This design was run with a modified .lib file in place of the original IHP SG13G2 PDK's. Gate delays, capacitances and power were changed (see the excerpt below), so these are not the results of the original IHP SG13G2. The PDK's .lef, .gds and wire RC files are unchanged.

--- src/rtl/lane_runner_engine_pkg.sv ---
`default_nettype none
// ============================================================================
// Module   : lane_runner_pkg
// Brief    : Game-phase encoding and default geometry for the lane runner.
// Revision : 1.0
// ============================================================================
package lane_runner_pkg;

    typedef enum logic [2:0] {
        ST_IDLE = 3'd0,
        ST_PLAY = 3'd1,
        ST_HIT  = 3'd2,
        ST_WIN  = 3'd3,
        ST_OVER = 3'd4
    } state_t;

    localparam int C_NUM_LANES = 6;
    localparam int C_XW        = 10;
    localparam int C_SCREEN_W  = 640;
    localparam int C_OBJ_W     = 20;
    localparam int C_PLAYER_X  = 320;
    localparam int C_PLAYER_HW = 30;
    localparam int C_SPEED_W   = 4;
    localparam int C_LIVES     = 3;
    localparam int C_SCORE_MAX = 10;
    localparam int C_HIT_TICKS = 8;

endpackage : lane_runner_pkg
`default_nettype wire

--- src/rtl/lane_runner_engine_if.sv ---
`default_nettype none
// ============================================================================
// Module   : lane_runner_engine_if
// Brief    : Control inputs and render/status outputs of the lane runner.
// Revision : 1.0
// ============================================================================
interface lane_runner_engine_if #(
    parameter int NUM_LANES = 6,
    parameter int XW        = 10,
    parameter int SPEED_W   = 4,
    parameter int LIVES     = 3,
    parameter int SCORE_MAX = 10
);
    localparam int ROW_W   = $clog2(NUM_LANES + 1);
    localparam int LIVES_W = $clog2(LIVES + 1);
    localparam int SCORE_W = $clog2(SCORE_MAX + 1);

    logic                         tick;
    logic                         start;
    logic                         btn_up;
    logic                         btn_down;
    logic [NUM_LANES*SPEED_W-1:0] lane_speed;
    logic [NUM_LANES-1:0]         lane_dir;
    logic [NUM_LANES*XW-1:0]      obs_x;
    logic [ROW_W-1:0]             player_row;
    logic [2:0]                   state;
    logic [LIVES_W-1:0]           lives;
    logic [SCORE_W-1:0]           score;
    logic                         hit;

    modport master (
        output tick, start, btn_up, btn_down, lane_speed, lane_dir,
        input  obs_x, player_row, state, lives, score, hit
    );

    modport slave (
        input  tick, start, btn_up, btn_down, lane_speed, lane_dir,
        output obs_x, player_row, state, lives, score, hit
    );

endinterface : lane_runner_engine_if
`default_nettype wire

--- src/rtl/lane_runner_engine_obstacle.sv ---
`default_nettype none
// ============================================================================
// Module   : lane_obstacle
// Brief    : One scrolling obstacle X register with modulo-SCREEN_W wrap.
// Revision : 1.0
// ============================================================================
module lane_obstacle #(
    parameter int XW       = 10,
    parameter int SPEED_W  = 4,
    parameter int SCREEN_W = 640,
    parameter int INIT_X   = 0
) (
    input  wire logic               clk,
    input  wire logic               rst_n,
    input  wire logic               i_en,
    input  wire logic               i_load,
    input  wire logic [SPEED_W-1:0] i_speed,
    input  wire logic               i_dir,
    output logic      [XW-1:0]      o_x
);
    localparam logic [XW:0]   C_SCREEN = (XW+1)'(SCREEN_W);
    localparam logic [XW-1:0] C_INIT   = XW'(INIT_X);

    logic [XW-1:0] r_x;
    logic [XW:0]   w_x_ext;
    logic [XW:0]   w_spd;
    logic [XW:0]   w_sum;
    logic [XW:0]   w_right;
    logic [XW:0]   w_left;
    logic [XW-1:0] w_next;

    // One extra bit keeps x + s and x + SCREEN_W - s from overflowing.
    assign w_x_ext = {1'b0, r_x};
    assign w_spd   = (XW+1)'(i_speed);
    assign w_sum   = w_x_ext + w_spd;
    assign w_right = (w_sum >= C_SCREEN) ? (w_sum - C_SCREEN) : w_sum;
    assign w_left  = (w_x_ext < w_spd) ? (w_x_ext + C_SCREEN - w_spd) : (w_x_ext - w_spd);
    assign w_next  = i_dir ? XW'(w_left) : XW'(w_right);

    always_ff @(posedge clk or negedge rst_n) begin
        if (!rst_n) begin
            r_x <= C_INIT;
        end else if (i_load) begin
            r_x <= C_INIT;
        end else if (i_en) begin
            r_x <= w_next;
        end
    end

    assign o_x = r_x;

endmodule : lane_obstacle
`default_nettype wire

--- src/rtl/lane_runner_engine.sv ---
`default_nettype none
// ============================================================================
// Module   : lane_runner_engine
// Brief    : Game-phase FSM, player row, collision, lives and score.
// Revision : 1.0
// ============================================================================
module lane_runner_engine
    import lane_runner_pkg::*;
#(
    parameter int NUM_LANES = C_NUM_LANES,
    parameter int XW        = C_XW,
    parameter int SCREEN_W  = C_SCREEN_W,
    parameter int OBJ_W     = C_OBJ_W,
    parameter int PLAYER_X  = C_PLAYER_X,
    parameter int PLAYER_HW = C_PLAYER_HW,
    parameter int SPEED_W   = C_SPEED_W,
    parameter int LIVES     = C_LIVES,
    parameter int SCORE_MAX = C_SCORE_MAX,
    parameter int HIT_TICKS = C_HIT_TICKS
) (
    input  wire logic          clk,
    input  wire logic          reset,
    lane_runner_engine_if.slave bus
);
    localparam int ROW_W   = $clog2(NUM_LANES + 1);
    localparam int LIVES_W = $clog2(LIVES + 1);
    localparam int SCORE_W = $clog2(SCORE_MAX + 1);
    localparam int CNT_W   = $clog2(HIT_TICKS + 1);

    localparam logic [ROW_W-1:0]   C_START_ROW = ROW_W'(NUM_LANES);
    localparam logic [LIVES_W-1:0] C_LIVES_INI = LIVES_W'(LIVES);
    localparam logic [SCORE_W-1:0] C_SCORE_TOP = SCORE_W'(SCORE_MAX);
    localparam logic [CNT_W-1:0]   C_HIT_LAST  = CNT_W'(HIT_TICKS - 1);
    localparam logic [XW:0]        C_HIT_RIGHT = (XW+1)'(PLAYER_X + PLAYER_HW);
    localparam logic [XW:0]        C_HIT_LEFT  = (XW+1)'(PLAYER_X - PLAYER_HW);
    localparam logic [XW:0]        C_OBJ       = (XW+1)'(OBJ_W);

    state_t             r_state, w_state_nxt;
    logic [ROW_W-1:0]   r_row, w_row_nxt;
    logic [LIVES_W-1:0] r_lives, w_lives_nxt;
    logic [SCORE_W-1:0] r_score, w_score_nxt;
    logic [CNT_W-1:0]   r_cnt, w_cnt_nxt;
    logic               r_hit, w_hit_nxt;
    logic               w_reinit;
    logic               w_obs_en;
    logic               w_up, w_down, w_cross, w_collide;
    logic [SCORE_W-1:0] w_score_inc;
    logic [XW-1:0]      w_lane_x;

    assign w_obs_en = bus.tick && ((r_state == ST_PLAY) || (r_state == ST_HIT));

    for (genvar gi = 0; gi < NUM_LANES; gi++) begin : g_lane
        lane_obstacle #(
            .XW       (XW),
            .SPEED_W  (SPEED_W),
            .SCREEN_W (SCREEN_W),
            .INIT_X   (gi * (SCREEN_W / NUM_LANES))
        ) u_obstacle (
            .clk     (clk),
            .rst_n   (reset),
            .i_en    (w_obs_en),
            .i_load  (w_reinit),
            .i_speed (bus.lane_speed[gi*SPEED_W +: SPEED_W]),
            .i_dir   (bus.lane_dir[gi]),
            .o_x     (bus.obs_x[gi*XW +: XW])
        );
    end

    always_comb begin
        w_lane_x = '0;
        for (int i = 0; i < NUM_LANES; i++) begin
            if (r_row == ROW_W'(i)) begin
                w_lane_x = bus.obs_x[i*XW +: XW];
            end
        end
    end

    // Obstacle span is compared unwrapped; the start row never matches a lane.
    assign w_collide   = (r_state == ST_PLAY) && (r_row < C_START_ROW) &&
                         ({1'b0, w_lane_x} < C_HIT_RIGHT) &&
                         (({1'b0, w_lane_x} + C_OBJ) > C_HIT_LEFT);
    assign w_up        = bus.btn_up && !bus.btn_down;
    assign w_down      = bus.btn_down && !bus.btn_up;
    assign w_cross     = w_up && (r_row == '0);
    assign w_score_inc = r_score + 1'b1;

    always_comb begin
        w_state_nxt = r_state;
        w_row_nxt   = r_row;
        w_lives_nxt = r_lives;
        w_score_nxt = r_score;
        w_cnt_nxt   = r_cnt;
        w_hit_nxt   = 1'b0;
        w_reinit    = 1'b0;
        case (r_state)
            ST_IDLE: begin
                if (bus.start) w_state_nxt = ST_PLAY;
            end
            ST_PLAY: begin
                // A winning crossing beats a collision in lane 0.
                if (w_cross && (w_score_inc == C_SCORE_TOP)) begin
                    w_score_nxt = w_score_inc;
                    w_row_nxt   = C_START_ROW;
                    w_state_nxt = ST_WIN;
                end else if (w_collide) begin
                    w_hit_nxt   = 1'b1;
                    w_lives_nxt = r_lives - 1'b1;
                    w_row_nxt   = C_START_ROW;
                    w_cnt_nxt   = '0;
                    w_state_nxt = ST_HIT;
                end else if (w_cross) begin
                    w_score_nxt = w_score_inc;
                    w_row_nxt   = C_START_ROW;
                end else if (w_up) begin
                    w_row_nxt = r_row - 1'b1;
                end else if (w_down && (r_row < C_START_ROW)) begin
                    w_row_nxt = r_row + 1'b1;
                end
            end
            ST_HIT: begin
                if (bus.tick) begin
                    if (r_cnt == C_HIT_LAST) begin
                        w_cnt_nxt   = '0;
                        w_state_nxt = (r_lives == '0) ? ST_OVER : ST_PLAY;
                    end else begin
                        w_cnt_nxt = r_cnt + 1'b1;
                    end
                end
            end
            ST_WIN, ST_OVER: begin
                if (bus.start) begin
                    w_reinit    = 1'b1;
                    w_lives_nxt = C_LIVES_INI;
                    w_score_nxt = '0;
                    w_row_nxt   = C_START_ROW;
                    w_cnt_nxt   = '0;
                    w_state_nxt = ST_PLAY;
                end
            end
            default: w_state_nxt = ST_IDLE;
        endcase
    end

    always_ff @(posedge clk or negedge reset) begin
        if (!reset) begin
            r_state <= ST_IDLE;
            r_row   <= C_START_ROW;
            r_lives <= C_LIVES_INI;
            r_score <= '0;
            r_cnt   <= '0;
            r_hit   <= 1'b0;
        end else begin
            r_state <= w_state_nxt;
            r_row   <= w_row_nxt;
            r_lives <= w_lives_nxt;
            r_score <= w_score_nxt;
            r_cnt   <= w_cnt_nxt;
            r_hit   <= w_hit_nxt;
        end
    end

    assign bus.player_row = r_row;
    assign bus.state      = r_state;
    assign bus.lives      = r_lives;
    assign bus.score      = r_score;
    assign bus.hit        = r_hit;

endmodule : lane_runner_engine
`default_nettype wire

--- src/flat_wrapper.sv ---
// flat-port wrapper written by rule: the top's interface ports become plain ports
module lane_runner_engine_flat import lane_runner_pkg::*;
#(
    parameter int NUM_LANES = C_NUM_LANES,
    parameter int XW        = C_XW,
    parameter int SCREEN_W  = C_SCREEN_W,
    parameter int OBJ_W     = C_OBJ_W,
    parameter int PLAYER_X  = C_PLAYER_X,
    parameter int PLAYER_HW = C_PLAYER_HW,
    parameter int SPEED_W   = C_SPEED_W,
    parameter int LIVES     = C_LIVES,
    parameter int SCORE_MAX = C_SCORE_MAX,
    parameter int HIT_TICKS = C_HIT_TICKS
)
  (clk, reset, bus_tick, bus_start, bus_btn_up, bus_btn_down, bus_lane_speed, bus_lane_dir, bus_obs_x, bus_player_row, bus_state, bus_lives, bus_score, bus_hit);
  lane_runner_engine_if #(.NUM_LANES(NUM_LANES), .XW(XW), .SPEED_W(SPEED_W), .LIVES(LIVES), .SCORE_MAX(SCORE_MAX)) bus_i ();
  input  wire logic clk;
  input  wire logic reset;
  input wire logic [$bits(bus_i.tick)-1:0] bus_tick;
  input wire logic [$bits(bus_i.start)-1:0] bus_start;
  input wire logic [$bits(bus_i.btn_up)-1:0] bus_btn_up;
  input wire logic [$bits(bus_i.btn_down)-1:0] bus_btn_down;
  input wire logic [$bits(bus_i.lane_speed)-1:0] bus_lane_speed;
  input wire logic [$bits(bus_i.lane_dir)-1:0] bus_lane_dir;
  output wire logic [$bits(bus_i.obs_x)-1:0] bus_obs_x;
  output wire logic [$bits(bus_i.player_row)-1:0] bus_player_row;
  output wire logic [$bits(bus_i.state)-1:0] bus_state;
  output wire logic [$bits(bus_i.lives)-1:0] bus_lives;
  output wire logic [$bits(bus_i.score)-1:0] bus_score;
  output wire logic [$bits(bus_i.hit)-1:0] bus_hit;
  assign bus_i.tick = bus_tick;
  assign bus_i.start = bus_start;
  assign bus_i.btn_up = bus_btn_up;
  assign bus_i.btn_down = bus_btn_down;
  assign bus_i.lane_speed = bus_lane_speed;
  assign bus_i.lane_dir = bus_lane_dir;
  assign bus_obs_x = bus_i.obs_x;
  assign bus_player_row = bus_i.player_row;
  assign bus_state = bus_i.state;
  assign bus_lives = bus_i.lives;
  assign bus_score = bus_i.score;
  assign bus_hit = bus_i.hit;
  lane_runner_engine #(.NUM_LANES(NUM_LANES), .XW(XW), .SCREEN_W(SCREEN_W), .OBJ_W(OBJ_W), .PLAYER_X(PLAYER_X), .PLAYER_HW(PLAYER_HW), .SPEED_W(SPEED_W), .LIVES(LIVES), .SCORE_MAX(SCORE_MAX), .HIT_TICKS(HIT_TICKS)) u_core (.clk(clk), .reset(reset), .bus(bus_i));
endmodule
--- config.mk ---
export PLATFORM = ihp-sg13g2
export DESIGN_NAME = lane_runner_engine_flat
export DESIGN_NICKNAME = d
export VERILOG_FILES = /design/src/rtl/lane_runner_engine_pkg.sv /design/src/rtl/lane_runner_engine_if.sv /design/src/rtl/lane_runner_engine_obstacle.sv /design/src/rtl/lane_runner_engine.sv /design/src/flat_wrapper.sv
export SDC_FILE = /design/constraint.sdc
export NUM_CORES = 1
export LEC_CHECK = 0
export ABC_AREA = 1
export BUFFER_PORTS_ARGS = -buffer_cell sg13g2_buf_1
export CAP_MARGIN = 20
export CORE_ASPECT_RATIO = 1.25
export CORE_MARGIN = 24
export CORE_UTILIZATION = 46
export CTS_CLUSTER_SIZE = 8
export DETAILED_ROUTE_END_ITERATION = 10
export GPL_TIMING_DRIVEN = 0
export HOLD_SLACK_MARGIN = 0.06
export LIB_FILES = /design/modified/sg13g2_stdcell_typ_1p20V_25C.lib
export PLACE_DENSITY_LB_ADDON = 0.1
export SLEW_MARGIN = 20
export SYNTH_ARGS = -nofsm -noshare
export SYNTH_HDL_FRONTEND = slang
export SYNTH_HIERARCHICAL = 1
export SYNTH_SLANG_ARGS = --single-unit
--- constraint.sdc ---
create_clock -name clk -period 1.6 [get_ports clk]
set_input_delay 0.32 -clock clk [delete_from_list [all_inputs] [get_ports clk]]
set_output_delay 0.32 -clock clk [all_outputs]
set_load 0.03 [all_outputs]
--- ihp-sg13g2_excerpts/config.mk ---
# From ihp-sg13g2/config.mk (excerpt)
# A value set with ?= is a default, which the design's own settings replace.
export DONT_USE_CELLS += \
sg13g2_lgcp_1 \
sg13g2_sighold \
sg13g2_slgcp_1 \
sg13g2_dfrbp_2
export IO_PLACER_V ?= Metal2
export IO_PLACER_H ?= Metal3
export CORE_MARGIN ?= 17.5
export PLACE_DENSITY ?= 0.65
export MIN_ROUTING_LAYER    ?= Metal2
export MAX_ROUTING_LAYER    ?= Metal5
--- ihp-sg13g2_excerpts/tech.lef ---
# From ihp-sg13g2/lef/sg13g2_tech.lef (excerpt)
LAYER Metal2
  TYPE ROUTING ;
  DIRECTION VERTICAL ;
  PITCH 0.48 ;
  WIDTH 0.20 ;
END Metal2
LAYER Metal3
  TYPE ROUTING ;
  DIRECTION HORIZONTAL ;
  PITCH 0.42 ;
  WIDTH 0.20 ;
END Metal3
LAYER Metal4
  TYPE ROUTING ;
  DIRECTION VERTICAL ;
  PITCH 0.48 ;
  WIDTH 0.20 ;
END Metal4
LAYER Metal5
  TYPE ROUTING ;
  DIRECTION HORIZONTAL ;
  PITCH 0.42 ;
  WIDTH 0.20 ;
END Metal5
# From ihp-sg13g2/lef/sg13g2_stdcell.lef (excerpt)
SITE CoreSite
  CLASS CORE ;
  SIZE 0.48 BY 3.78 ;
END CoreSite
--- ihp-sg13g2_excerpts/setRC.tcl ---
# From ihp-sg13g2/setRC.tcl (excerpt)
# kohm/um and pF/um, for estimates until the routed wires are extracted.
set_layer_rc -layer Metal2 -resistance 2.53519E-03 -capacitance 1.69121E-04
set_layer_rc -layer Metal3 -resistance 1.54329E-03 -capacitance 1.82832E-04
set_layer_rc -layer Metal4 -resistance 6.31424E-04 -capacitance 1.66454E-04
set_layer_rc -layer Metal5 -resistance 6.84051E-04 -capacitance 8.57431E-05
set_wire_rc -signal -resistance 2.07259E-03 -capacitance 1.73072E-04
set_wire_rc -clock -resistance 2.48603E-03 -capacitance 1.44812E-04
--- ihp-sg13g2_excerpts/modified/cells.lib ---
/* modified .lib: these are not the original PDK's values */
/* Excerpt of the modified library that the flow read. Cells: for some kinds of gate, the type with
   the most total area after synthesis (run 1). Some cells of the worst setup path after synthesis
   (run 1) are included. Delay tables are given for some arcs of that path, cut to the rows and
   columns near its slews and loads. Of an arc's conditions, only those that set its delay on the
   path are kept. Further tables are examples, with their first few index points only. Other cells,
   attributes and tables are omitted. */
/* /design/modified/sg13g2_stdcell_typ_1p20V_25C.lib (modified) */
library (sg13g2_stdcell_typ_1p20V_25C) {
  delay_model : table_lookup;
  capacitive_load_unit (1,pf);
  leakage_power_unit : "1pW";
  time_unit : "1ns";
  voltage_unit : "1V";
  nom_voltage : 1.2;
  power_lut_template (POWER_7x7ds1) {
    variable_1 : input_transition_time;
    variable_2 : total_output_net_capacitance;
  }
  lu_table_template (TIMING_DELAY_7x7ds1) {
    variable_1 : input_net_transition;
    variable_2 : total_output_net_capacitance;
  }
  power_lut_template (passive_POWER_7x1ds1) {
    variable_1 : input_transition_time;
  }
  cell (sg13g2_a21oi_1) {
    area : 9.072;
    cell_leakage_power : 124.78;
    pin (Y) {
      direction : "output";
      function : "!((A1*A2)+B1)";
      max_capacitance : 0.3;
      timing () {
        related_pin : "B1";
        timing_sense : negative_unate;
        timing_type : combinational;
        when : "(A1 * !A2)";
        cell_rise (TIMING_DELAY_7x7ds1) {
          index_1 ("0.0186, 0.0966");
          index_2 ("0.001, 0.0234");
          values ( \
            "0.0292062, 0.117402", \
            "0.047173, 0.140659" \
          );
        }
      }
    }
    pin (A1) {
      direction : "input";
      capacitance : 0.00310434;
    }
    pin (A2) {
      direction : "input";
      capacitance : 0.00314097;
    }
    pin (B1) {
      direction : "input";
      capacitance : 0.00296464;
    }
  }
  cell (sg13g2_and2_2) {
    area : 10.8864;
    cell_leakage_power : 159.843;
    pin (X) {
      direction : "output";
      function : "(A*B)";
      max_capacitance : 0.6;
      timing () {
        related_pin : "A";
        timing_sense : positive_unate;
        timing_type : combinational;
        cell_rise (TIMING_DELAY_7x7ds1) {
          index_1 ("0.0186, 0.0966");
          index_2 ("0.001, 0.0468");
          values ( \
            "0.0664854, 0.129525", \
            "0.095938, 0.159659" \
          );
        }
      }
    }
    pin (A) {
      direction : "input";
      capacitance : 0.00332562;
    }
    pin (B) {
      direction : "input";
      capacitance : 0.00334472;
    }
  }
  cell (sg13g2_buf_8) {
    area : 23.5872;
    cell_leakage_power : 471.029;
    pin (X) {
      direction : "output";
      function : "A";
      max_capacitance : 2.4;
      timing () {
        related_pin : "A";
        timing_sense : positive_unate;
        timing_type : combinational;
        cell_rise (TIMING_DELAY_7x7ds1) {
          index_1 ("0.0186, 0.0966, 0.174");
          index_2 ("0.001, 0.1872");
          values ( \
            "0.0340809, 0.0785137", \
            "0.0571439, 0.102294", \
            "0.0721484, 0.118496" \
          );
        }
      }
    }
    pin (A) {
      direction : "input";
      capacitance : 0.00839446;
    }
  }
  cell (sg13g2_dfrbpq_1) {
    area : 48.9888;
    cell_leakage_power : 326.73;
    pin (Q) {
      direction : "output";
      function : "IQ";
      max_capacitance : 0.3;
      timing () {
        related_pin : "CLK";
        timing_sense : non_unate;
        timing_type : rising_edge;
        cell_rise (TIMING_DELAY_7x7ds1) {
          index_1 ("0.0186, 0.0966");
          index_2 ("0.0234, 0.039, 0.0648");
          values ( \
            "0.126287, 0.150977, 0.191943", \
            "0.14803, 0.172786, 0.213548" \
          );
        }
      }
    }
    pin (CLK) {
      direction : "input";
      capacitance : 0.00268659;
      internal_power () {
        rise_power (passive_POWER_7x1ds1) {
          index_1 ("0.0186, 0.0966, 0.174");
          values ( \
            "0.00883744, 0.0085284, 0.00854952" \
          );
        }
      }
    }
    pin (D) {
      direction : "input";
      capacitance : 0.00137703;
    }
    pin (RESET_B) {
      direction : "input";
      capacitance : 0.00493406;
    }
    ff (IQ,IQN) {
      clear : "RESET_B'";
      clocked_on : "CLK";
      next_state : "D";
    }
  }
  cell (sg13g2_inv_1) {
    area : 5.4432;
    cell_leakage_power : 41.5821;
    pin (Y) {
      direction : "output";
      function : "!(A)";
      max_capacitance : 0.3;
      timing () {
        related_pin : "A";
        timing_sense : negative_unate;
        timing_type : combinational;
        cell_fall (TIMING_DELAY_7x7ds1) {
          index_1 ("0.0186, 0.0966, 0.174");
          index_2 ("0.001, 0.0234");
          values ( \
            "0.0113338, 0.0411245", \
            "0.02262, 0.0671745", \
            "0.0287319, 0.0865801" \
          );
        }
      }
    }
    pin (A) {
      direction : "input";
      capacitance : 0.00346961;
    }
  }
  cell (sg13g2_inv_2) {
    area : 7.2576;
    pin (Y) {
      direction : "output";
      function : "!(A)";
      max_capacitance : 0.6;
      timing () {
        related_pin : "A";
        timing_sense : negative_unate;
        timing_type : combinational;
        cell_fall (TIMING_DELAY_7x7ds1) {
          index_1 ("0.0966, 0.174");
          index_2 ("0.001, 0.0468");
          values ( \
            "0.0195043, 0.0668319", \
            "0.0244885, 0.0861783" \
          );
        }
      }
    }
    pin (A) {
      direction : "input";
      capacitance : 0.0068666;
    }
  }
  cell (sg13g2_nand2_1) {
    area : 7.2576;
    cell_leakage_power : 87.7452;
    pin (Y) {
      direction : "output";
      function : "!(A*B)";
      max_capacitance : 0.3;
      timing () {
        related_pin : "A";
        timing_sense : negative_unate;
        timing_type : combinational;
        cell_rise (TIMING_DELAY_7x7ds1) {
          index_1 ("0.0186, 0.0966, 0.174");
          index_2 ("0.001, 0.0234");
          values ( \
            "0.0127221, 0.0486418", \
            "0.0244751, 0.0725273", \
            "0.0303404, 0.0914525" \
          );
        }
      }
      internal_power () {
        related_pin : "B";
        rise_power (POWER_7x7ds1) {
          index_1 ("0.0186, 0.0966");
          index_2 ("0.001, 0.0234, 0.039");
          values ( \
            "0.0020716, 0.00222829, 0.00220208", \
            "0.00190959, 0.00208372, 0.00208924" \
          );
        }
      }
    }
    pin (A) {
      direction : "input";
      capacitance : 0.00346312;
    }
    pin (B) {
      direction : "input";
      capacitance : 0.00357374;
    }
  }
  cell (sg13g2_nor2_1) {
    area : 7.2576;
    cell_leakage_power : 70.485;
    pin (Y) {
      direction : "output";
      function : "!(A+B)";
      max_capacitance : 0.3;
      timing () {
        related_pin : "A";
        timing_sense : negative_unate;
        timing_type : combinational;
        cell_fall (TIMING_DELAY_7x7ds1) {
          index_1 ("0.174, 0.3294");
          index_2 ("0.001, 0.0234");
          values ( \
            "0.0392426, 0.0936006", \
            "0.0511476, 0.125109" \
          );
        }
      }
      timing () {
        related_pin : "B";
        timing_sense : negative_unate;
        timing_type : combinational;
        cell_rise (TIMING_DELAY_7x7ds1) {
          index_1 ("0.0186, 0.0966");
          index_2 ("0.0234, 0.039, 0.0648");
          values ( \
            "0.0990516, 0.152206, 0.239648", \
            "0.119881, 0.173095, 0.260873" \
          );
        }
      }
      internal_power () {
        related_pin : "B";
        rise_power (POWER_7x7ds1) {
          index_1 ("0.0186, 0.0966");
          index_2 ("0.001, 0.0234");
          values ( \
            "0.0019538, 0.00231924", \
            "0.00188083, 0.00209769" \
          );
        }
      }
    }
    pin (A) {
      direction : "input";
      capacitance : 0.00307109;
    }
    pin (B) {
      direction : "input";
      capacitance : 0.00294825;
    }
  }
  cell (sg13g2_o21ai_1) {
    area : 9.072;
    cell_leakage_power : 98.7792;
    pin (Y) {
      direction : "output";
      function : "!((A1+A2)*B1)";
      max_capacitance : 0.3;
      timing () {
        related_pin : "B1";
        timing_sense : negative_unate;
        timing_type : combinational;
        when : "(!A1 * A2)";
        cell_rise (TIMING_DELAY_7x7ds1) {
          index_1 ("0.0186, 0.0966");
          index_2 ("0.001, 0.0234");
          values ( \
            "0.0272598, 0.108018", \
            "0.0519917, 0.153146" \
          );
        }
      }
    }
    pin (A1) {
      direction : "input";
      capacitance : 0.00316926;
    }
    pin (A2) {
      direction : "input";
      capacitance : 0.00314016;
    }
    pin (B1) {
      direction : "input";
      capacitance : 0.00301705;
    }
  }
  cell (sg13g2_xnor2_1) {
    area : 14.5152;
    cell_leakage_power : 179.186;
    pin (Y) {
      direction : "output";
      function : "!(A^B)";
      max_capacitance : 0.3;
      timing () {
        related_pin : "A";
        timing_sense : non_unate;
        timing_type : combinational;
        cell_rise (TIMING_DELAY_7x7ds1) {
          index_1 ("0.0186, 0.0966");
          index_2 ("0.001, 0.0234, 0.039");
          values ( \
            "0.0435169, 0.149132, 0.221078", \
            "0.0655502, 0.174866, 0.247103" \
          );
        }
      }
    }
    pin (A) {
      direction : "input";
      capacitance : 0.00635262;
    }
    pin (B) {
      direction : "input";
      capacitance : 0.00574979;
    }
  }
}
Results with the modified .lib:
# == The excerpt's cells in the synthesized netlist (run 1) ==
# synth_cells_by_type
lib_cell,count,area_um2
dfrbpq_1,77,3772.1
nand2_1,326,2366.0
nor2_1,118,856.4
inv_1,141,767.5
a21oi_1,68,616.9
o21ai_1,52,471.7
xnor2_1,23,333.8
inv_2,23,166.9
buf_8,2,47.2
and2_2,2,21.8
other types (22),388,3975.0
total,1220,13395.4

# == Slew, load and delay along the worst setup path after synthesis (run 1) ==
# No wires, ideal clock.
# synth_path_start
path_kind,register -> register
launch_clk_at_ns,0.0000
# synth_path_arcs
lib_cell,pins,edge_in_out,input_transition_ns,load_cap_pF,cell_delay_ns
dfrbpq_1,CLK->Q,rise->rise,0.0000,0.0407,0.1485
inv_2,A->Y,rise->fall,0.0983,0.0123,0.0313
nor3_1,C->Y,fall->rise,0.0218,0.0229,0.1490
nor2_1,A->Y,rise->fall,0.1874,0.0059,0.0524
nor2_1,B->Y,fall->rise,0.0352,0.0559,0.2140
nor2_1,B->Y,rise->fall,0.2763,0.0199,0.0996
nor2_1,B->Y,fall->rise,0.0711,0.0296,0.1343
inv_1,A->Y,rise->fall,0.1532,0.0058,0.0387
a21oi_1,B1->Y,fall->rise,0.0274,0.0031,0.0396
o21ai_1,B1->Y,rise->fall,0.0358,0.0029,0.0454
o21ai_1,B1->Y,fall->rise,0.0426,0.0014,0.0363
# synth_path_end
arrival_time_ns,0.9891
required_ns,1.5272
path_slack_ns,0.5381

Results with the modified .lib:
==> summary.md, run 1 <==
| Metric | Value |
|---|---|
| Remaining Overflow, GRT | `0` |
| Number of placed I/O pins | `109` |
| Syn Std Cell Area | `13400 µm²` |
| Slew at the pin closest to its max-slew limit | `0.2505 ns` |
| Ratio of cells with drive above 1 in the final layout | `0.1205` |
| Outcome | `complete, but fails checks` |
| Number of hold violations in the final report | `0` |
| Required time of the worst setup path | `1.69 ns` |
| Number of violations reported at the end of detailed-routing iteration 0 | `399` |
| Synthesized instance count | `1220` |
| CTS root buffer | `buf_8` |
| Worst path cell trace | `inv_1 -> nor3_1 -> a21oi_1 -> a21oi_2 -> buf_1 -> nand2_1 -> inv_1 -> buf_1 -> buf_1 -> nor2_1 -> nor2_1 -> inv_1 -> a21oi_1 -> o21ai_1 -> o21ai_1` |
| Number of antenna violations at the first check in global routing | `0` |
| Routed via count | `7984` |
| Layout Area Growth over Synthesis | `13.30%` |
| Tcrit/Tclk final | `0.8883` |
| Critical R2R Launch | `u_core/bus.state[0]` |
| Unrepaired setup endpoints after global routing | `no` |
| Starting Density | `0.4753` |
| Area of placed instances | `14400 µm²` |
| Number of inserted diodes | `0` |
| Clock Skews | `0.008212 ns` |
| Worst setup path startpoint | `u_core/bus.state[0]` |
| Warnings from Yosys | `10` |
| Vertical die dimension | `238.8 µm` |
| Layout net count | `1413` |
| Peak ir drop on the vdd network | `25.26 mV` |
| Critical Path Fanout Max | `8` |
| Maximum count of clock buffers along a single path | `2` |
| DR vias/cell | `5.794` |
| Net Count, Synth | `1256` |
| Pin count of the biggest net entering global routing | `17` |
| Worst setup SP type | `flop` |
| Worst hold slack | `0.1559 ns` |
| Number of max-fanout violations in the final report | `1` |
| Placer's final routability congestion estimate | `0.5106` |
| Flip-flop and latch count after synthesis | `77` |
| Violated checks | `fanout limit` |
| Number of antenna-violating nets in the routed design | `0` |
| Clock buffers created by TritonCTS | `17` |
| Vias in the first global route | `7808` |
| Latest clock arrival within the worst-skew pair | `0.17 ns` |
| Busiest layer in global routing | `Metal2` |
| Half-perimeter wire length after placement | `25.60 mm` |
| GRT Metal3 Usage | `0.1384` |
| Mapped Avg Cell Area | `10.98 µm²` |
| Area of the die | `47910 µm²` |
| Total number of clock tree sinks | `77` |
| Die boundary width | `200.6 µm` |
| Endpoint arrival time on the critical path | `1.52 ns` |
| Critical Path Sink Type | `flop` |
| Max-capacitance violation count | `0` |
| Power density over cell area | `902.2 nW/µm²` |
| Max frequency | `703.6 MHz` |
| Metal2 layer usage reported by global route | `0.2212` |
| Fin area | `15180 µm²` |
| Router iterations before antenna repair | `4` |
| Number of placement rows | `49` |
| Metal4 track utilization from global routing | `0` |
| Htree depth | `4` |
| Startpoint of the worst hold path | `u_core/r_cnt[3]` |
| Average routed wire per standard cell | `22.61 µm` |
| Relative max-transition margin | `0.9001` |
| Clock-pin slew reported for the worst setup and hold paths after clock tree synthesis | `0.02 ns` |
| Largest stage delay on the critical path | `0.21 ns` |
| Setup Viol. Count Final | `0` |
| Highest-delay cell along the critical path | `nor2_1` |
| Global-route usage over all layers | `0.08796` |
| Final critical path time including I/O delays and setup | `1.421 ns` |
| Port Buffers | `105` |
| Final Slew Violations | `0` |
| Worst min-delay path category | `reg2reg` |
| Wire length of the first global-routing pass | `49.33 mm` |
| DRT Wirelength | `31.16 mm` |
| N_taps | `0` |
| DRC | `0` |
| Class of the most critical setup path | `reg2reg` |
| Post-CTS Repair Setup Buffers | `0` |
| Share of synthesized area occupied by flip-flops and latches | `0.2816` |
| Top_reg_cell synth | `dfrbpq_1` |
| Core area | `28180 µm²` |
| Leak Pwr | `493.8 nW` |
| CTS tree | `done` |
| Number of unique standard cell types used by synthesis | `32` |
-- synth_stat cells (3+ instances only) --
library cell | n | area (µm²)
nand2_2 | 64 | 696.7
a21o_1 | 12 | 152.4
inv_1 | 141 | 767.5
a21oi_2 | 7 | 101.6
nor2b_1 | 39 | 353.8
o21ai_1 | 52 | 471.7
nor2b_2 | 6 | 76.20
a21oi_1 | 68 | 616.9
nor3_2 | 4 | 65.32
xor2_1 | 9 | 130.6
nor2_2 | 22 | 239.5
nor3_1 | 26 | 235.9
nand4_1 | 11 | 119.8
inv_4 | 8 | 87.09
xnor2_1 | 23 | 333.8
nand3b_1 | 9 | 114.3
dfrbpq_1 | 77 | 3772
buf_4 | 3 | 43.55
nand3_1 | 121 | 1098
nand2_1 | 326 | 2366
a22oi_1 | 8 | 86.79
buf_1 | 4 | 29.03
nand2b_1 | 28 | 254.0
nor2_1 | 118 | 856.4
inv_2 | 23 | 166.9
-- power breakdown --
group	internal (mW)	switching, mW
Clock	1.58	0.665
Sequential	3.08	0.815
Combinational	2.63	4.92
Total	7.29	6.40
-- registers in the layout, indices dropped and copies added (netlist names) --
name and cells:
u_core/g_lane.u_obstacle/o_x 60, u_core/bus.score 4, u_core/bus.hit 1, u_core/bus.state 3, u_core/bus.player_row 3, u_core/r_cnt 4, u_core/bus.lives 2
-- area by class of cell --
cell class                 instances  area, µm²
multi-input combinational        960       8468
inverter                         172       1022
sequential                        77       3772
timing repair buffer             138       1002
fill                            1808      13010
clock buffer                      20      776.6
buffer                            11      137.9
-- cell usage in the layout (no fill, tap or decap), types with 39 or more instances in the layout --
master and n:
nand2_1 326, buf_1 142, inv_1 141, nand3_1 121
nor2_1 117, dfrbpq_1 77, a21oi_1 68, nand2_2 64
o21ai_1 52, nor2b_1 39
-- repair_timing --
item / CTS / global route
hold buffers: 0 / 0
resized for setup: 0 / 1
setup endpoints to repair: 0 / 1
-- worst max-delay path, delay by kind of cell, from the launching register on --
| kind | cells | cell delay [ns] |
|---|---|---|
| DFF | 1 | 0.13 |
| buffers and inverters | 6 | 0.52 |
| AOI/OAI and AO/OA | 5 | 0.27 |
| and+or+nand+nor | 4 | 0.43 |
-- path summary, 6_finish.rpt --
check	slack, ns	to	depth (start not counted)
min in group asynchronous	0.45	u_core/g_lane[4].u_obstacle/o_x[9]	3
max in group asynchronous	0.81	u_core/bus.player_row[0]	5
hold reg to reg	0.16	u_core/r_cnt[3]	2
setup reg to reg	0.18	u_core/g_lane[3].u_obstacle/o_x[3]	15
setup / recovery	0.18	u_core/g_lane[3].u_obstacle/o_x[3]	15
hold / removal	0.16	u_core/r_cnt[3]	2
-- metrics by stage --
step	setup WS (ns)	utilization	total power [mW]	TNS [ns]	instances
after global routing	0.004128	0.5385	14.80	0	1378
after global placement	-0.03675	0.5024	11.33	-1.219	1325
after CTS	0.1123	0.5384	13.76	0	1378
after detailed placement	0.1468	0.5108	11.45	0	1358
final	0.1788	0.5385	13.69	0	1378
after floorplan	0.5381	-	9.517	0	1220
-- logic make-up (layout without fill, tap and decap cells) --
| family | Yosys count | in the layout | synth area share |
|---|---|---|---|
| AOI/OAI and AO/OA | 148 | 148 | 0.1078 |
| buffers and inverters | 183 | 341 | 0.08655 |
| xor gates and xnor gates | 32 | 32 | 0.03468 |
| DFF | 77 | 77 | 0.2816 |
| and+or+nand+nor | 780 | 780 | 0.4894 |
-- metal layers --
layer / up-vias / wire length [µm] / part of all wire
Metal1: 4266 / - / -
Metal3: 155 / 13660 / 0.44
Metal5: - / 1 / 0.000032
Metal4: 2 / 948 / 0.030
Metal2: 3561 / 16550 / 0.53
(Power assumes the default switching activity.)
==> inputs of run 2 (changes only) <==
Settings changed: CORE_ASPECT_RATIO 1.25 to 0.9.
Results with the modified .lib:
==> summary.md, run 2 (synthesis gave the netlist of run 1 again) <==
| Metric | Value |
|---|---|
| Peak ir drop on the vdd network | `18.34 mV (-27%)` |
| Clock buffers created by TritonCTS | `17 (unchanged)` |
| Layout Area Growth over Synthesis | `13.27% (about the same)` |
| Router iterations before antenna repair | `5 (+1)` |
| Maximum count of clock buffers along a single path | `2 (unchanged)` |
| Cell Count Post-Placement | `1358 (unchanged)` |
| Relative max-transition margin | `0.8982 (-0.001853)` |
| Critical Path Fanout Max | `8 (unchanged)` |
| CTS tree | `done` |
| DRC | `0 (unchanged)` |
| Most frequent cells in the layout | `nand2_1, buf_1, inv_1, nand3_1, nor2_1` |
| Max-capacitance violation count | `0 (unchanged)` |
| Latest clock arrival within the worst-skew pair | `0.17 ns (about the same)` |
| Placer's final routability congestion estimate | `0.5207 (+2.0%)` |
| Number of antenna violations at the first check in global routing | `0 (unchanged)` |
| Number of hold violations in the final report | `0 (unchanged)` |
| Core area | `28500 µm² (+1.1%)` |
| Clock-pin slew reported for the worst setup and hold paths after clock tree synthesis | `0.01 ns (about the same)` |
| Area of the die | `47830 µm² (-0.17%)` |
| Number of max-fanout violations in the final report | `1 (unchanged)` |
| Worst hold slack | `0.1557 ns (-0.0002020 ns)` |
| Htree depth | `4 (unchanged)` |
| Largest register FFs | `60 (unchanged)` |
| Final Non-Filler Cells | `1378 (unchanged)` |
| Worst setup SP type | `flop` |
| Most common cell after layout, fill and taps aside | `nand2_1` |
| R2R Setup Slk | `0.19 ns (about the same)` |
| Half-perimeter wire length after placement | `25.71 mm (+0.43%)` |
| Number of violations reported at the end of detailed-routing iteration 0 | `427 (+7.0%)` |
| Slew at the pin closest to its max-slew limit | `0.2552 ns (+0.004644 ns)` |
| Critical Path Sink Type | `flop` |
| Endpoint arrival time on the critical path | `1.51 ns (about the same)` |
| Vertical die dimension | `209.9 µm (-12%)` |
| Final Slew Violations | `0 (unchanged)` |
| Starting Density | `0.4700 (-0.005295)` |
| DRT Wirelength | `31.16 mm (unchanged)` |
| Leak Pwr | `506.1 nW (+2.5%)` |
| Layout net count | `1413 (unchanged)` |
| Setup Viol. Count Final | `0 (unchanged)` |
| Number of inserted diodes | `0 (unchanged)` |
| Max frequency | `706.7 MHz (+0.44%)` |
| Metal4 layer wire length in the routed design | `918 µm (-3.2%)` |
| Area of placed instances | `14400 µm² (unchanged)` |
| Number of placed I/O pins | `109 (unchanged)` |
| Ratio of cells with drive above 1 in the final layout | `0.1197 (-0.0007257)` |
| Detailed-routing wirelength on Metal2 | `15.51 mm (-6.3%)` |
| Outcome | `complete, but fails checks` |
| Final core utilization | `0.5324 (-0.006127)` |
| Class of the most critical setup path | `reg2reg` |
| Vias in the first global route | `7978 (+2.2%)` |
| Unrepaired setup endpoints after global routing | `no` |
| Number of placement rows | `42 (-14%)` |
| Average routed wire per standard cell | `22.61 µm (unchanged)` |
| Violated checks | `fanout limit` |
| DR vias/cell | `5.835 (+0.70%)` |
| Number of gates resized after CTS | `0 (unchanged)` |
| Clock Skews | `0.004830 ns (-0.003382 ns)` |
| Power density over cell area | `903.3 nW/µm² (+0.11%)` |
| Wire length of the first global-routing pass | `49.11 mm (-0.44%)` |
| Worst min-delay path category | `reg2reg` |
| Global-route usage over all layers | `0.08643 (-0.001530)` |
| Total number of clock tree sinks | `77 (unchanged)` |
| Remaining Overflow, GRT | `0 (unchanged)` |
| Pin count of the biggest net entering global routing | `17 (unchanged)` |
| N_taps | `0 (unchanged)` |
| Die boundary width | `227.9 µm (+14%)` |
| Routed via count | `8040 (+0.70%)` |
| Final critical path time including I/O delays and setup | `1.415 ns (-0.006255 ns)` |
| Tcrit/Tclk final | `0.8844 (-0.003909)` |
| CTS root buffer | `buf_8` |
| Port Buffers | `105 (unchanged)` |
| Cts-stage hold buffer count | `0 (unchanged)` |
| Routed length on Metal3 | `14.72 mm (+7.8%)` |
| Post-CTS Repair Setup Buffers | `0 (unchanged)` |
| Fin area | `15170 µm² (about the same)` |
| Number of antenna-violating nets in the routed design | `0 (unchanged)` |
| Required time of the worst setup path | `1.69 ns (about the same)` |
run 2: changes by cell type in the layout (fill, tap and decap cells not counted):
cell | previous run | this run
nor2_2 | 23 | 22
nor2_1 | 117 | 118
run 2: cell type report:
cell class,instances,area [µm²]
Fill cell,1807,13330
Clock buffer,20,776.6
Buffer,11,137.9
Timing Repair Buffer,138,1002
Multi-Input combinational cell,960,8464
Inverter,172,1022
Sequential cell,77,3772
run 2: worst max-delay path, stage by stage, from the launching register on:
cell and delay (ns):
dfrbpq_1 0.12, inv_1 0.03, nor3_1 0.08, a21oi_1 0.05, a21oi_2 0.06, buf_1 0.11
nand2_1 0.05, inv_1 0.03, buf_1 0.13, buf_1 0.14, nor2_2 0.04, buf_1 0.10
nor2_1 0.16, inv_1 0.08, a21oi_1 0.05, o21ai_1 0.05, o21ai_1 0.04
run 2: power by group:
| part | switching [mW] | internal [mW] |
|---|---|---|
| clock | 0.655 | 1.58 |
| sequential | 0.827 | 3.08 |
| combinational | 4.93 | 2.63 |
| total | 6.41 | 7.29 |
run 2: per-layer routing:
metal,global-route usage,share of wire
Metal2,0.2016,0.50
Metal3,0.1483,0.47
Metal4,0.0007246,0.029
Metal5,0,0.00045
run 2: path summary, 6_finish.rpt:
| kind | startpoint | cells after the start | endpoint |
|---|---|---|---|
| min reg2reg | u_core/r_cnt[2] | 2 | u_core/r_cnt[2] |
| min in group asynchronous | reset | 2 | u_core/g_lane[1].u_obstacle/o_x[9] |
| max | u_core/bus.state[0] | 16 | u_core/g_lane[0].u_obstacle/o_x[3] |
| min | u_core/r_cnt[2] | 2 | u_core/r_cnt[2] |
| max in group asynchronous | reset | 4 | u_core/g_lane[3].u_obstacle/o_x[7] |
| max reg2reg | u_core/bus.state[0] | 16 | u_core/g_lane[0].u_obstacle/o_x[3] |
run 2: per-stage QoR:
stage,setup TNS (ns),power [mW],setup WS [ns]
finish,0,13.71,0.1850
global route,0,14.76,0.03067
CTS,0,13.75,0.1708
detailed placement,0,11.46,0.2025
global placement,-0.6508,11.33,-0.02430
floorplan,0,9.517,0.5381
==> inputs of run 3 (changes only) <==
--- a/config.mk
+++ b/config.mk
@@ -12,4 +12,5 @@
 export CORE_MARGIN = 24
 export CORE_UTILIZATION = 46
+export CTS_BUF_LIST = sg13g2_buf_2 sg13g2_buf_4 sg13g2_buf_8
 export CTS_CLUSTER_SIZE = 8
 export DETAILED_ROUTE_END_ITERATION = 10
@@ -18,4 +19,5 @@
 export LIB_FILES = /design/modified/sg13g2_stdcell_typ_1p20V_25C.lib
 export PLACE_DENSITY_LB_ADDON = 0.1
+export RECOVER_POWER = 25
 export SLEW_MARGIN = 20
 export SYNTH_ARGS = -nofsm -noshare
==> constraint.sdc (replaced) <==
create_clock -name clk -period 1.6 [get_ports clk]
set_input_delay 0.32 -clock clk [delete_from_list [all_inputs] [get_ports clk]]
set_output_delay 0.32 -clock clk [all_outputs]
set_load 0.02 [all_outputs]
Results with the modified .lib:
==> summary.md, run 3 (synthesis gave the netlist of run 1 again) <==
| Metric | Value |
|---|---|
| Outcome | `complete, but fails checks` |
| Violated checks | `fanout limit` |
| Final critical path time including I/O delays and setup | `1.411 ns (-0.004050 ns)` |
| Largest register FFs | `60 (unchanged)` |
| Unrepaired setup endpoints after global routing | `no` |
| Pin count of the biggest net entering global routing | `17 (unchanged)` |
| Post-CTS Repair Setup Buffers | `0 (unchanged)` |
| Worst setup SP type | `flop` |
| Setup TNS | `0 ns (unchanged)` |
| Vias in the first global route | `7984 (+0.075%)` |
| CTS tree | `done` |
| Crit-path leading delay family | `buffers and inverters` |
| Number of max-fanout violations in the final report | `1 (unchanged)` |
| Tcrit/Tclk final | `0.8818 (-0.002531)` |
| Wire length of the first global-routing pass | `49.05 mm (-0.13%)` |
| Worst path cell trace | `inv_1 -> nor3_1 -> a21oi_1 -> a21oi_2 -> buf_1 -> nand2_1 -> inv_1 -> buf_1 -> buf_1 -> nor2_2 -> buf_1 -> nor2_1 -> inv_1 -> a21oi_1 -> o21ai_1 -> o21ai_1` |
| Clock Skews | `0.003379 ns (-0.001452 ns)` |
| DRC | `0 (unchanged)` |
| Number of violations reported at the end of detailed-routing iteration 0 | `357 (-16%)` |
| DRT Wirelength | `31.11 mm (-0.16%)` |
| Worst hold slack | `0.1560 ns (+0.0002760 ns)` |
| Ratio of cells with drive above 1 in the final layout | `0.1168 (-0.002903)` |
| Maximum count of clock buffers along a single path | `2 (unchanged)` |
| Layout net count | `1413 (unchanged)` |
| Vertical die dimension | `209.9 µm (unchanged)` |
| Slew at the pin closest to its max-slew limit | `0.2514 ns (-0.003799 ns)` |
| Number of placement rows | `42 (unchanged)` |
| Placer's final routability congestion estimate | `0.5207 (unchanged)` |
| Crit path top cell by count | `buf_1` |
| Total number of clock tree sinks | `77 (unchanged)` |
| Relative max-transition margin | `0.8997 (+0.001515)` |
| Global-route usage over all layers | `0.08597 (-0.0004629)` |
| Critical Path Fanout Max | `8 (unchanged)` |
| Number of placed I/O pins | `109 (unchanged)` |
| Worst min-delay path category | `reg2reg` |
| Htree depth | `4 (unchanged)` |
| Highest-delay cell along the critical path | `nor2_1` |
| Cts-stage hold buffer count | `0 (unchanged)` |
| Leak Pwr | `508.4 nW (+0.45%)` |
| Starting Density | `0.4700 (unchanged)` |
| Area of placed instances | `14400 µm² (unchanged)` |
| Required time of the worst setup path | `1.66 ns (-0.03 ns)` |
| Router iterations before antenna repair | `5 (unchanged)` |
| Average routed wire per standard cell | `22.57 µm (-0.16%)` |
| Most common cell after layout, fill and taps aside | `nand2_1` |
| Power density over cell area | `846.0 nW/µm² (-6.3%)` |
| Largest stage delay on the critical path | `0.16 ns (about the same)` |
| Max frequency | `708.8 MHz (+0.29%)` |
| Clock-pin slew reported for the worst setup and hold paths after clock tree synthesis | `0.02 ns (about the same)` |
| Port Buffers | `105 (unchanged)` |
| Final Slew Violations | `0 (unchanged)` |
| Fin area | `14800 µm² (-2.4%)` |
| Number of inserted diodes | `0 (unchanged)` |
| Clock buffers created by TritonCTS | `17 (unchanged)` |
| CTS root buffer | `buf_8` |
| Core area | `28500 µm² (unchanged)` |
| Buffering stage count on the worst path with inverters included | `7 (unchanged)` |
| Setup Viol. Count Final | `0 (unchanged)` |
| N_taps | `0 (unchanged)` |
| Cell Count Post-Placement | `1358 (unchanged)` |
| Peak ir drop on the vdd network | `18.33 mV (about the same)` |
| Routed via count | `8034 (-0.075%)` |
| Number of antenna violations at the first check in global routing | `0 (unchanged)` |
| Area of the die | `47830 µm² (unchanged)` |
| Number of gates resized after CTS | `0 (unchanged)` |
| Remaining Overflow, GRT | `0 (unchanged)` |
| Latest clock arrival within the worst-skew pair | `0.13 ns (-0.04 ns)` |
| Die boundary width | `227.9 µm (unchanged)` |
| Most frequent cells in the layout | `nand2_1, inv_1, buf_1, nand3_1, nor2_1` |
| Class of the most critical setup path | `reg2reg` |
| Layout Area Growth over Synthesis | `10.51%` |
| Number of antenna-violating nets in the routed design | `0 (unchanged)` |
| Number of hold violations in the final report | `0 (unchanged)` |
| Endpoint arrival time on the critical path | `1.47 ns (-0.04 ns)` |
| Half-perimeter wire length after placement | `25.71 mm (unchanged)` |
| Critical Path Sink Type | `flop` |
| Final core utilization | `0.5194 (-0.01299)` |
| DR vias/cell | `5.830 (about the same)` |
| Final Non-Filler Cells | `1378 (unchanged)` |
| Max-capacitance violation count | `0 (unchanged)` |
-- run 3: changes by cell type in the layout (fill, tap and decap cells not counted) --
cell / delta
inv_4: -4
buf_8: +16
inv_1: +4
buf_16: -16
-- run 3: final timing paths --
path	to	startpoint	slack [ns]	cells past startpoint
max	u_core/g_lane[0].u_obstacle/o_x[3]	u_core/bus.state[0]	0.19	16
min	u_core/r_cnt[2]	u_core/r_cnt[2]	0.16	2
max reg2reg	u_core/g_lane[0].u_obstacle/o_x[3]	u_core/bus.state[0]	0.19	16
min reg2reg	u_core/r_cnt[2]	u_core/r_cnt[2]	0.16	2
max in group asynchronous	u_core/g_lane[3].u_obstacle/o_x[7]	reset	0.83	4
min in group asynchronous	u_core/g_lane[1].u_obstacle/o_x[9]	reset	0.41	2
-- run 3: worst min-delay path: stages, from the launching register on --
cell and delay [ns]:
dfrbpq_1 0.10, nand2_1 0.02, nand2_1 0.02
-- run 3: stage by stage --
| step | worst slack [ns] | power [mW] |
|---|---|---|
| after detailed placement | 0.2025 | 11.17 |
| final | 0.1891 | 12.52 |
| after floorplan | 0.5584 | 9.234 |
| after global routing | 0.03709 | 13.58 |
| after CTS | 0.1851 | 12.60 |
| after global placement | -0.02430 | 11.05 |
-- run 3: power breakdown --
group,switching [mW],total (mW),internal [mW]
Clock,0.529,1.38,0.847
Sequential,0.806,3.88,3.08
Combinational,4.64,7.27,2.62
-- run 3: metal layers --
layer | up-vias | GRT usage | wire length (µm)
Metal1 | 4257 | - | -
Metal2 | 3627 | 0.1997 | 15580
Metal3 | 148 | 0.1481 | 14720
Metal4 | 2 | 0.0007246 | 797
Metal5 | - | 0 | 7
-- run 3: final cells by class --
cell class,instances,area (µm²)
fill,1846,13700
multi-input combinational,960,8464
sequential,77,3772
timing repair buffer,138,1002
inverter,172,999.7
clock buffer,20,428.2
buffer,11,137.9
